<file path="src/rtl/fetch_if.sv">
// rtl/fetch_if.sv - fetch stage bundle: decode handshake, instruction memory port and presented bundle
interface fetch_if #(
    parameter int IMEM_ADDR_W = 15
);
    logic                   interlock;
    logic                   branch_flag;
    logic [31:0]            branch_pc;
    logic                   imem_en;
    logic [IMEM_ADDR_W-1:0] imem_addr;
    logic [63:0]            imem_dout;
    logic [31:0]            pc;
    logic [63:0]            inst;
    logic                   halted;

    modport master (
        input  interlock, branch_flag, branch_pc, imem_dout,
        output imem_en, imem_addr, pc, inst, halted
    );

    modport slave (
        output interlock, branch_flag, branch_pc, imem_dout,
        input  imem_en, imem_addr, pc, inst, halted
    );
endinterface

</file>
<file path="src/rtl/fetch.sv">
// rtl/fetch.sv - instruction fetch stage with one-entry skid, branch redirect and End halt
module fetch #(
    parameter logic [31:0] RESET_PC    = 32'h0,
    parameter int          IMEM_ADDR_W = 15,
    parameter logic [5:0]  NOP_OP      = 6'h01,
    parameter logic [5:0]  END_OP      = 6'h3F,
    parameter logic [63:0] NOP_WORD    = {NOP_OP, 26'b0, NOP_OP, 26'b0}
) (
    input  logic     clk,
    input  logic     rstn,
    fetch_if.master  bus
);
    logic [31:0] nxt_q, nxt_d;
    logic [31:0] f_pc_q, f_pc_d;
    logic        f_valid_q, f_valid_d;
    logic [31:0] sk_pc_q, sk_pc_d;
    logic [63:0] sk_inst_q, sk_inst_d;
    logic        sk_valid_q, sk_valid_d;
    logic [31:0] pc_q, pc_d;
    logic [63:0] inst_q, inst_d;
    logic        halted_q, halted_d;
    logic        imem_en;
    logic [IMEM_ADDR_W-1:0] imem_addr;

    always_comb begin
        nxt_d      = nxt_q;
        f_pc_d     = f_pc_q;
        f_valid_d  = f_valid_q;
        sk_pc_d    = sk_pc_q;
        sk_inst_d  = sk_inst_q;
        sk_valid_d = sk_valid_q;
        pc_d       = pc_q;
        inst_d     = inst_q;
        halted_d   = halted_q;
        imem_en    = 1'b0;
        imem_addr  = nxt_q[IMEM_ADDR_W-1:0];

        if (rstn && !halted_q) begin
            if (bus.branch_flag) begin
                imem_en    = 1'b1;
                imem_addr  = bus.branch_pc[IMEM_ADDR_W-1:0];
                f_pc_d     = bus.branch_pc;
                f_valid_d  = 1'b1;
                nxt_d      = bus.branch_pc + 32'd1;
                sk_valid_d = 1'b0;
                pc_d       = 32'd0;
                inst_d     = NOP_WORD;
            end else if (bus.interlock) begin
                // Reads are disabled while held, so at most one word ever lands in the skid.
                if (f_valid_q) begin
                    sk_pc_d    = f_pc_q;
                    sk_inst_d  = bus.imem_dout;
                    sk_valid_d = 1'b1;
                end
                f_valid_d = 1'b0;
            end else if (inst_q[63:58] == END_OP) begin
                halted_d   = 1'b1;
                f_valid_d  = 1'b0;
                sk_valid_d = 1'b0;
                pc_d       = 32'd0;
                inst_d     = NOP_WORD;
            end else begin
                imem_en   = 1'b1;
                f_pc_d    = nxt_q;
                f_valid_d = 1'b1;
                nxt_d     = nxt_q + 32'd1;
                // The skid word is older than the in-flight read, so it drains first.
                if (sk_valid_q) begin
                    pc_d       = sk_pc_q;
                    inst_d     = sk_inst_q;
                    sk_valid_d = 1'b0;
                end else if (f_valid_q) begin
                    pc_d   = f_pc_q;
                    inst_d = bus.imem_dout;
                end else begin
                    pc_d   = 32'd0;
                    inst_d = NOP_WORD;
                end
            end
        end
    end

    always_ff @(posedge clk) begin
        if (!rstn) begin
            nxt_q      <= RESET_PC;
            f_pc_q     <= 32'd0;
            f_valid_q  <= 1'b0;
            sk_pc_q    <= 32'd0;
            sk_inst_q  <= 64'd0;
            sk_valid_q <= 1'b0;
            pc_q       <= 32'd0;
            inst_q     <= NOP_WORD;
            halted_q   <= 1'b0;
        end else begin
            nxt_q      <= nxt_d;
            f_pc_q     <= f_pc_d;
            f_valid_q  <= f_valid_d;
            sk_pc_q    <= sk_pc_d;
            sk_inst_q  <= sk_inst_d;
            sk_valid_q <= sk_valid_d;
            pc_q       <= pc_d;
            inst_q     <= inst_d;
            halted_q   <= halted_d;
        end
    end

    assign bus.imem_en   = imem_en;
    assign bus.imem_addr = imem_addr;
    assign bus.pc        = pc_q;
    assign bus.inst      = inst_q;
    assign bus.halted    = halted_q;
endmodule
</file>
<file path="src/flat_wrapper.sv">
// flat-port wrapper written by rule: the top's interface ports become plain ports
module fetch_flat 
#(
    parameter logic [31:0] RESET_PC    = 32'h0,
    parameter int          IMEM_ADDR_W = 15,
    parameter logic [5:0]  NOP_OP      = 6'h01,
    parameter logic [5:0]  END_OP      = 6'h3F,
    parameter logic [63:0] NOP_WORD    = {NOP_OP, 26'b0, NOP_OP, 26'b0}
)
  (clk, rstn, bus_interlock, bus_branch_flag, bus_branch_pc, bus_imem_dout, bus_imem_en, bus_imem_addr, bus_pc, bus_inst, bus_halted);
  fetch_if #(.IMEM_ADDR_W(IMEM_ADDR_W)) bus_i ();
  input  logic clk;
  input  logic rstn;
  input wire logic [$bits(bus_i.interlock)-1:0] bus_interlock;
  input wire logic [$bits(bus_i.branch_flag)-1:0] bus_branch_flag;
  input wire logic [$bits(bus_i.branch_pc)-1:0] bus_branch_pc;
  input wire logic [$bits(bus_i.imem_dout)-1:0] bus_imem_dout;
  output wire logic [$bits(bus_i.imem_en)-1:0] bus_imem_en;
  output wire logic [$bits(bus_i.imem_addr)-1:0] bus_imem_addr;
  output wire logic [$bits(bus_i.pc)-1:0] bus_pc;
  output wire logic [$bits(bus_i.inst)-1:0] bus_inst;
  output wire logic [$bits(bus_i.halted)-1:0] bus_halted;
  assign bus_i.interlock = bus_interlock;
  assign bus_i.branch_flag = bus_branch_flag;
  assign bus_i.branch_pc = bus_branch_pc;
  assign bus_i.imem_dout = bus_imem_dout;
  assign bus_imem_en = bus_i.imem_en;
  assign bus_imem_addr = bus_i.imem_addr;
  assign bus_pc = bus_i.pc;
  assign bus_inst = bus_i.inst;
  assign bus_halted = bus_i.halted;
  fetch #(.RESET_PC(RESET_PC), .IMEM_ADDR_W(IMEM_ADDR_W), .NOP_OP(NOP_OP), .END_OP(END_OP), .NOP_WORD(NOP_WORD)) u_core (.clk(clk), .rstn(rstn), .bus(bus_i));
endmodule
</file>
<file path="config.mk">
export PLATFORM = ihp-sg13g2
export DESIGN_NAME = fetch_flat
export DESIGN_NICKNAME = d
export VERILOG_FILES = /design/src/rtl/fetch_if.sv /design/src/rtl/fetch.sv /design/src/flat_wrapper.sv
export SDC_FILE = /design/constraint.sdc
export NUM_CORES = 1
export LEC_CHECK = 0
export BUFFER_PORTS_ARGS = -buffer_cell sg13g2_buf_2
export CAP_MARGIN = 20
export CORE_MARGIN = 20
export CORE_UTILIZATION = 59
export DETAILED_ROUTE_END_ITERATION = 8
export GPL_TIMING_DRIVEN = 1
export PLACE_DENSITY_LB_ADDON = 0.12
export SYNTH_ARGS = -nofsm -noshare
export SYNTH_HDL_FRONTEND = slang
export SYNTH_SLANG_ARGS = --single-unit
</file>
<file path="constraint.sdc">
create_clock -name clk -period 4.2 [get_ports clk]
set_clock_uncertainty 0.1 [all_clocks]
set_input_delay 0.63 -clock clk [delete_from_list [all_inputs] [get_ports clk]]
set_output_delay 0.63 -clock clk [all_outputs]
set_load 0.005 [all_outputs]
</file>
==> metrics, run 1 <==
status finished, final reports clean; Crit Reg-Reg Startpoint u_core.nxt_q[2]$_SDFFE_PN0P_; Crit. End Element primary output; n_taps 0; RSZ-0062 raised after global routing false; Internal Power 5088 uW; Clock Latency Late Sink 0.31 ns; final WL 48.85 mm; routed len/inst 24.62 um; Sw Ratio 15.98%; Seq/Total Area, Yosys 54.32%; vias 11466; TritonCTS clock tree done; Reg2Reg Depth 7; max-fanout violation count 0; CP startpoint bus_branch_flag; Routed Antenna Nets 0; DPL Wire Length 38.40 mm; Worst-Margin Slew 0.7268 ns; vias in the first global route 11647; antenna violations before repair 0; root buf cell buf_8; clk buf depth 3; clock power share 38.3%; maximum VDD drop 7.453 mV; Yosys cell types 39; power density over cell area 207.1 nW/um2; largest net degree at the start of global routing 9; die height 239.0 um; crit-path cells buf_2 -> buf_1 -> buf_1 -> inv_1 -> nor2_1 -> buf_1 -> buf_1 -> mux2_1 -> buf_2; Starting Density 60.99%; worst reg-to-reg setup slack 2.02 ns; die span in x 239.0 um; Tcrit/Tclk final 66.42%; crit path capture bus_imem_addr[0]; max_slew headroom 71.01%; P_leak 0.7427 uW; Synth area leader dfrbpq_1; Sink Count 259; Slowest-stage cell, CP buf_1; Synth Cell Area 23360 um2; top cell type's share of synthesized area 54.32%; Most used DFF post-synth dfrbpq_1; CP dominant cell by count buf_1; P_sw 968.0 uW; Logic pwr share 5.0%; CP Class in2out; row count 51; CTS Buf Count 42; post-synthesis register bit count 259; ANT cells 0; routability cong. 0.5537; f_max 358.4 MHz; r2r endpoint u_core.nxt_q[19]$_SDFFE_PN0P_; top cells by area, synth dfrbpq_1 54%, nand2_1 7.5%, a21oi_1 6.1%; First-pass DRT Iterations 5; Via-to-Cell Ratio 5.779; Post-CTS Resized 0; drt drc 0; I/O Pins 213; Synth Area per Inst 16.30 um2; CTS H-tree lvls 3; power share of the sequential group 56.8%; data required time of the worst path 3.47 ns; area growth from synthesis to layout 25.18%; post-route minimum period 2.790 ns; CP max stage delay 0.20 ns; PortBufs 212; total track usage 10.97%; post-CTS setup buffer count 0; Hold-fix buffers, CTS 0; # setup viols final 0; Cells after Synth 1433; Hold Fails Final Rpt 0; Fin Setup TNS 0 ns; number of DRC markers in iteration 0 654; CP Data Arrival Time 2.06 ns; Die ar. 57120 um2; crit-path max FO 8; Hold WC Path Type reg2reg; Design Power 6057 uW; Core ar. 38310 um2; Max Slew Vio Count 0; first-pass GRT wire length 76.22 mm; Overflow after GRT 0; synth warn 1; Max-cap violations 0; share of cells above drive strength 1 13.61%; clock-pin slew on the worst setup and hold paths 0.02 ns; most frequent cells after synthesis 259 x dfrbpq_1, 243 x nand2_1, 158 x a21oi_1; CP startpoint kind input pin; most frequent cell after synthesis dfrbpq_1; # nets final 2078
sequential cells by signal, summed over array words and instances, names as in the netlist:
name	count
u_core.sk_pc_q	32
u_core.sk_valid_q	1
u_core.sk_inst_q	64
u_core.bus.pc	32
u_core.f_valid_q	1
u_core.nxt_q	32
u_core.f_pc_q	32
u_core.bus.halted	1
u_core.bus.inst	64
per-stage QoR:
step / utilization, % / std cells / setup slack (ns) / hold WS, ns / area [um2]
final: 76.34 / 1984 / 1.410 / 0.1776 / 29250
after CTS: 76.34 / 1984 / 1.437 / 0.1833 / 29250
after detailed placement: 70.93 / 1934 / 1.445 / 0.1757 / 27170
after floorplan: - / 1691 / 1.962 / 0.1661 / 25240
after global placement: 70.93 / 1934 / 1.521 / 0.1714 / 27170
after global routing: 76.34 / 1984 / 1.288 / 0.1903 / 29250
cell families (layout without fill, tap and decap cells):
kind of cell / after synthesis / after routing / share of synthesized area, %
AOI/OAI and AO/OA: 434 / 434 / 17.99
xor gates and xnor gates: 9 / 9 / 0.5592
buffers and inverters: 148 / 441 / 5.344
DFF: 259 / 259 / 54.32
muxes: 27 / 27 / 2.105
other: 1 / 259 / 0.03107
and+or+nand+nor: 555 / 555 / 19.66
worst max-delay path: cells and delay by family:
family | cells | cell delay, ns
AND/OR/NAND/NOR | 1 | 0.15
buffers and inverters | 7 | 1.08
multiplexers | 1 | 0.19
how the worst min path moves through the flow:
stage | slack, ns | depth (start not counted) | startpoint | endpoint
floorplan | 0.17 | 2 | u_core.nxt_q[30]$_SDFFE_PN0P_ | u_core.nxt_q[30]$_SDFFE_PN0P_
global placement | 0.17 | 2 | u_core.bus.inst[36]$_SDFFE_PN0P_ | u_core.bus.inst[36]$_SDFFE_PN0P_
detailed placement | 0.18 | 2 | u_core.bus.inst[47]$_SDFFE_PN0P_ | u_core.bus.inst[47]$_SDFFE_PN0P_
CTS | 0.18 | 2 | u_core.bus.inst[36]$_SDFFE_PN0P_ | u_core.bus.inst[36]$_SDFFE_PN0P_
global route | 0.19 | 2 | u_core.bus.inst[37]$_SDFFE_PN0P_ | u_core.bus.inst[37]$_SDFFE_PN0P_
finish | 0.18 | 2 | u_core.bus.inst[21]$_SDFFE_PN0P_ | u_core.bus.inst[21]$_SDFFE_PN0P_
layout by cell type (no fill, tap or decap), types with 28 or more instances in the layout:
cell / synthesis / final
a21oi_1: 158 / 158
buf_16: 2 / 41
nand2_1: 243 / 243
a22oi_1: 112 / 112
dfrbpq_1: 259 / 259
nor2_1: 74 / 74
o21ai_1: 151 / 151
nand2b_1: 107 / 107
nand3_1: 28 / 28
tiehi: 1 / 259
buf_2: 18 / 212
buf_1: 99 / 159
power by group through the flow:
stage | clock network (uW) | logic [uW] | registers, uW
6_report | 2320 | 302 | 3440
3_3_place_gp | 0 | 287 | 3460
3_5_place_dp | 0 | 292 | 3460
2_1_floorplan | 0 | 193 | 3450
5_1_grt | 2420 | 337 | 3440
4_1_cts | 2330 | 294 | 3440
final cells by class:
class / count / area [um2]
repair buffers: 371 / 3077
fillers: 1679 / 9063
clock buffers: 50 / 2072
tie cells: 259 / 1880
inverters: 20 / 108.9
flip-flops and latches: 259 / 12690
multi-input cells: 1025 / 9420
layer usage:
metal	global-route usage [%]	vias up	wire [um]
Metal1	-	5986	-
Metal2	27.24	5209	25610
Metal3	17.67	271	22000
Metal4	0.007555	0	1240
Metal5	0	-	0
No activity file was read; power rests on OpenSTA's default activity.
==> run 2, diff against run 1 <==
--- a/config.mk
+++ b/config.mk
@@ -8,7 +8,7 @@
 export BUFFER_PORTS_ARGS = -buffer_cell sg13g2_buf_2
 export CAP_MARGIN = 20
 export CORE_MARGIN = 20
-export CORE_UTILIZATION = 59
+export CORE_UTILIZATION = 52
 export DETAILED_ROUTE_END_ITERATION = 8
 export GPL_TIMING_DRIVEN = 1
 export PLACE_DENSITY_LB_ADDON = 0.12
==> constraint.sdc (replaced) <==
create_clock -name clk -period 2.3 [get_ports clk]
set_clock_uncertainty 0.1 [all_clocks]
set_input_delay 0.345 -clock clk [delete_from_list [all_inputs] [get_ports clk]]
set_output_delay 0.345 -clock clk [all_outputs]
set_load 0.005 [all_outputs]
==> metrics, run 2 (same netlist as run 1, synthesis figures left out) <==
status finished, final reports clean; P_leak 1.057 uW; CP startpoint kind register; first-pass GRT wire length 75.17 mm; post-CTS setup buffer count 0; Routed Antenna Nets 0; worst reg-to-reg setup slack 0.51 ns; multi-input logic area 9420 um2; area growth from synthesis to layout 26.99%; Starting Density 53.09%; post-route minimum period 1.985 ns; largest net degree at the start of global routing 9; commonest non-fill, non-tap cells in the layout 259 x dfrbpq_1, 259 x tiehi, 243 x nand2_1; drt drc 0; Clock Latency Late Sink 0.30 ns; Reg2Reg Depth 9; clock-pin slew on the worst setup and hold paths 0.03 ns; number of DRC markers in iteration 0 547; Max-cap violations 0; Storage cell area 12690 um2; total track usage 9.913%; data required time of the worst path 1.86 ns; Hold Path Origin bus_imem_dout[63]; # setup viols final 0; CTS Buf Count 42; final WL 48.49 mm; hold path depth 3; r2r endpoint u_core.nxt_q[20]$_SDFFE_PN0P_; Hold Fails Final Rpt 0; First-pass DRT Iterations 5; clk buf depth 3; root buf cell buf_8; PortBufs 212; Hold WC Path Type in2reg; TritonCTS clock tree done; Overflow after GRT 0; Sink Count 259; RSZ-0062 raised after global routing false; Fill cells 2218; CP Class reg2out; routability cong. 0.5187; Tcrit/Tclk final 86.30%; I/O Pins 213; CP max stage delay 0.27 ns; DPL Wire Length 38.53 mm; Core ar. 44010 um2; Crit. End Element primary output; crit-path max FO 7; # nets final 2108; Die ar. 63490 um2; Worst-Margin Slew 0.6360 ns; Crit Reg-Reg Startpoint u_core.bus.inst[60]$_SDFFE_PN0P_; maximum VDD drop 8.384 mV; share of cells above drive strength 1 14.75%; die height 252.0 um; vias in the first global route 11790; Slowest-stage cell, CP nor2_1; routed len/inst 24.08 um; Worst Hold Endpoint u_core.sk_inst_q[63]$_SDFFE_PN0P_; Max Slew Vio Count 0; n_taps 0; vias 11332; die span in x 252.0 um; Hold-fix buffers, CTS 0; CP Data Arrival Time 1.54 ns; antenna violations before repair 0; power density over cell area 373.8 nW/um2; row count 55; Fin Setup TNS 0 ns; final worst slack 0.3151 ns; max-fanout violation count 0; Via-to-Cell Ratio 5.627; Post-CTS Resized 0; crit-path cells nand2b_1 -> nor2_1 -> buf_1 -> mux2_1 -> buf_2; CTS H-tree lvls 3; f_max 503.8 MHz; ANT cells 0; max_slew headroom 74.64%; DP Worst Slack 0.2375 ns
==> run 2: changes by cell type in the layout (fill, tap and decap cells not counted) <==
| cell | before | now |
|---|---|---|
| buf_4 | 0 | 2 |
| buf_2 | 212 | 227 |
| buf_1 | 159 | 162 |
| buf_8 | 9 | 19 |
==> run 2: per-stage QoR <==
stage	total power [uW]	std cells	instance area [um2]	utilization, %	hold WS [ns]
floorplan	6655	1691	25240	-	0.1661
global placement	6879	1964	27600	62.71	0.1723
detailed placement	6887	1964	27600	62.71	0.1754
CTS	11120	2014	29670	67.42	0.09671
global route	11380	2014	29670	67.42	0.09206
finish	11090	2014	29670	67.42	0.1266
==> run 2: metal layers <==
| layer | share of wire [%] | routed length [um] | GRT usage, % | vias to the layer above |
|---|---|---|---|---|
| Metal3 | 47 | 22920 | 17.03 | 176 |
| Metal2 | 51 | 24590 | 23.20 | 5097 |
| Metal1 | - | - | - | 6057 |
| Metal5 | 0.041 | 20 | 0 | - |
| Metal4 | 2.0 | 956 | 0 | 2 |
==> run 2: worst max path at each step <==
stage / from / endpoint / slack (ns)
global route: u_core.bus.inst[63]$_SDFFE_PN0P_ / bus_imem_en / 0.13
global placement: bus_branch_flag / u_core.nxt_q[19]$_SDFFE_PN0P_ / 0.27
finish: u_core.bus.halted$_SDFFE_PN0P_ / bus_imem_addr[13] / 0.32
CTS: u_core.bus.halted$_SDFFE_PN0P_ / bus_imem_addr[13] / 0.28
floorplan: bus_branch_flag / bus_imem_addr[8] / 0.63
detailed placement: bus_branch_flag / u_core.nxt_q[19]$_SDFFE_PN0P_ / 0.24
==> run 2: report_power, final <==
part | internal, uW | switching, uW
registers | 6220 | 54.2
clock network | 2860 | 1370
logic | 223 | 350
total | 9310 | 1780
==> run 2: layout make-up <==
| class | count | share of cell area, % |
|---|---|---|
| clock buffers | 50 | 6.984 |
| inverters | 20 | 0.3669 |
| multi-input cells | 1025 | 31.75 |
| flip-flops and latches | 259 | 42.77 |
| tie cells | 259 | 6.336 |
| repair buffers | 401 | 11.80 |
==> run 2: critical path, delay by kind of cell, from the launching register on <==
family / cells / cell delay (ns)
multiplexers: 1 / 0.22
flip-flops: 1 / 0.19
buffers and inverters: 2 / 0.31
AND/OR/NAND/NOR: 2 / 0.52
==> run 3, diff against run 2 <==
--- a/config.mk
+++ b/config.mk
@@ -8,7 +8,7 @@
 export BUFFER_PORTS_ARGS = -buffer_cell sg13g2_buf_2
 export CAP_MARGIN = 20
 export CORE_MARGIN = 20
-export CORE_UTILIZATION = 52
+export CORE_UTILIZATION = 32
 export DETAILED_ROUTE_END_ITERATION = 8
 export GPL_TIMING_DRIVEN = 1
 export PLACE_DENSITY_LB_ADDON = 0.12
==> metrics, run 3 (same netlist as run 1, synthesis figures left out) <==
clk buf depth 3; root buf cell buf_8; Hold Fails Final Rpt 0; Max Slew Vio Count 0; PortBufs 212; CTS Buf Count 42; crit-path max FO 8; r2r endpoint u_core.nxt_q[23]$_SDFFE_PN0P_; row count 70; Post-CTS Resized 0; clock-pin slew on the worst setup and hold paths 0.03 ns; CTS H-tree lvls 3; Clock Latency Late Sink 0.31 ns; DPL Wire Length 42.20 mm; I/O Pins 213; Reg2Reg Depth 9; routed len/inst 26.52 um; die span in x 310.2 um; hold path depth 3; first-pass GRT wire length 81.48 mm; Fin Setup TNS 0 ns; n_taps 0; Overflow after GRT 0; Crit. End Element primary output; crit-path cells nand4_1 -> buf_1 -> nor3_1 -> or3_1 -> inv_1 -> buf_8 -> buf_2; Starting Density 32.73%; Die ar. 96230 um2; Routed Antenna Nets 0; CP max stage delay 0.24 ns; Core ar. 71380 um2; CP Data Arrival Time 1.55 ns; Worst Hold Endpoint u_core.sk_inst_q[39]$_SDFFE_PN0P_; Max-cap violations 0; largest net degree at the start of global routing 9; final WL 53.38 mm; # setup viols final 0; Hold-fix buffers, CTS 0; worst reg-to-reg setup slack 0.45 ns; die height 310.2 um; max-fanout violation count 0; Crit Reg-Reg Startpoint u_core.bus.inst[60]$_SDFFE_PN0P_; Tcrit/Tclk final 86.79%; P_leak 2.733 uW; First-pass DRT Iterations 4; CP top delay family buffers and inverters; max_slew headroom 80.39%; total track usage 7.120%; vias in the first global route 11866; drt drc 0; Hold WC Path Type in2reg; RSZ-0062 raised after global routing false; post-route minimum period 1.996 ns; CP Buf/Inv Count 4; # nets final 2107; routability cong. 0.5483; number of DRC markers in iteration 0 416; CP startpoint u_core.bus.inst[60]$_SDFFE_PN0P_; f_max 501.0 MHz; ANT cells 0; CP startpoint kind register; Slowest-stage cell, CP dfrbpq_1; commonest non-fill, non-tap cells in the layout 259 x dfrbpq_1, 259 x tiehi, 243 x nand2_1; Hold Path Origin bus_imem_dout[39]; Sink Count 259; Final Core Density 41.48%; TritonCTS clock tree done; data required time of the worst path 1.86 ns; CP Class reg2out; status finished, final reports clean; power density over cell area 376.2 nW/um2; share of cells above drive strength 1 15.25%; antenna violations before repair 0; Worst-Margin Slew 0.4917 ns; area growth from synthesis to layout 26.74%; maximum VDD drop 14.07 mV; post-CTS setup buffer count 0; Via-to-Cell Ratio 5.543; vias 11158
[run 3: cell types whose count changed in the layout (fill, tap and decap cells not counted), sizes merged]
cell  previous run  this run
buf            451       450
[run 3: report_power, final]
group          switching [uW]  total [uW]  internal, uW
Combinational             359         577           218
Sequential               53.9        6280          6220
Clock                    1420        4290          2870
[run 3: layout make-up]
cell class              count  area (um2)
flip-flops and latches    259       12690
clock buffers              50        2072
inverters                  20       108.9
repair buffers            400        3442
fillers                  4527       41770
tie cells                 259        1880
multi-input cells        1025        9420
[run 3: worst max path at each step]
stage,to,slack (ns),cells past startpoint
floorplan,bus_imem_addr[8],0.63,8
global placement,u_core.nxt_q[31]$_SDFFE_PN0P_,0.25,10
detailed placement,u_core.nxt_q[31]$_SDFFE_PN0P_,0.21,10
CTS,bus_imem_en,0.18,7
global route,bus_imem_en,0.06,7
finish,bus_imem_en,0.30,7
[run 3: metrics by stage]
step           hold slack, ns  power (uW)  area (um2)  cells  setup WS (ns)
2_1_floorplan          0.1661        6655       25240   1691         0.6320
3_3_place_gp           0.1716        6902       27540   1963         0.2541
3_5_place_dp           0.1750        6903       27540   1963         0.2103
4_1_cts               0.07524       11230       29610   2013         0.1767
5_1_grt               0.06896       11480       29610   2013        0.06401
6_report               0.1208       11140       29610   2013         0.3039
[run 3: worst register-to-register path: cells and delay by family, from the launching register on]
kind / cells / stage delay (ns)
and+or+nand+nor: 4 / 0.56
AOI/OAI and AO/OA: 1 / 0.15
DFF: 1 / 0.24
buffers and inverters: 4 / 0.65
[run 3: layer usage]
metal	global-route usage, %	share of wire, %	vias up	wire length, um
Metal2	15.35	47	4996	25270
Metal5	0	0	-	0
Metal4	0	1.5	0	779
Metal1	-	-	6065	-
Metal3	13.26	51	97	27320
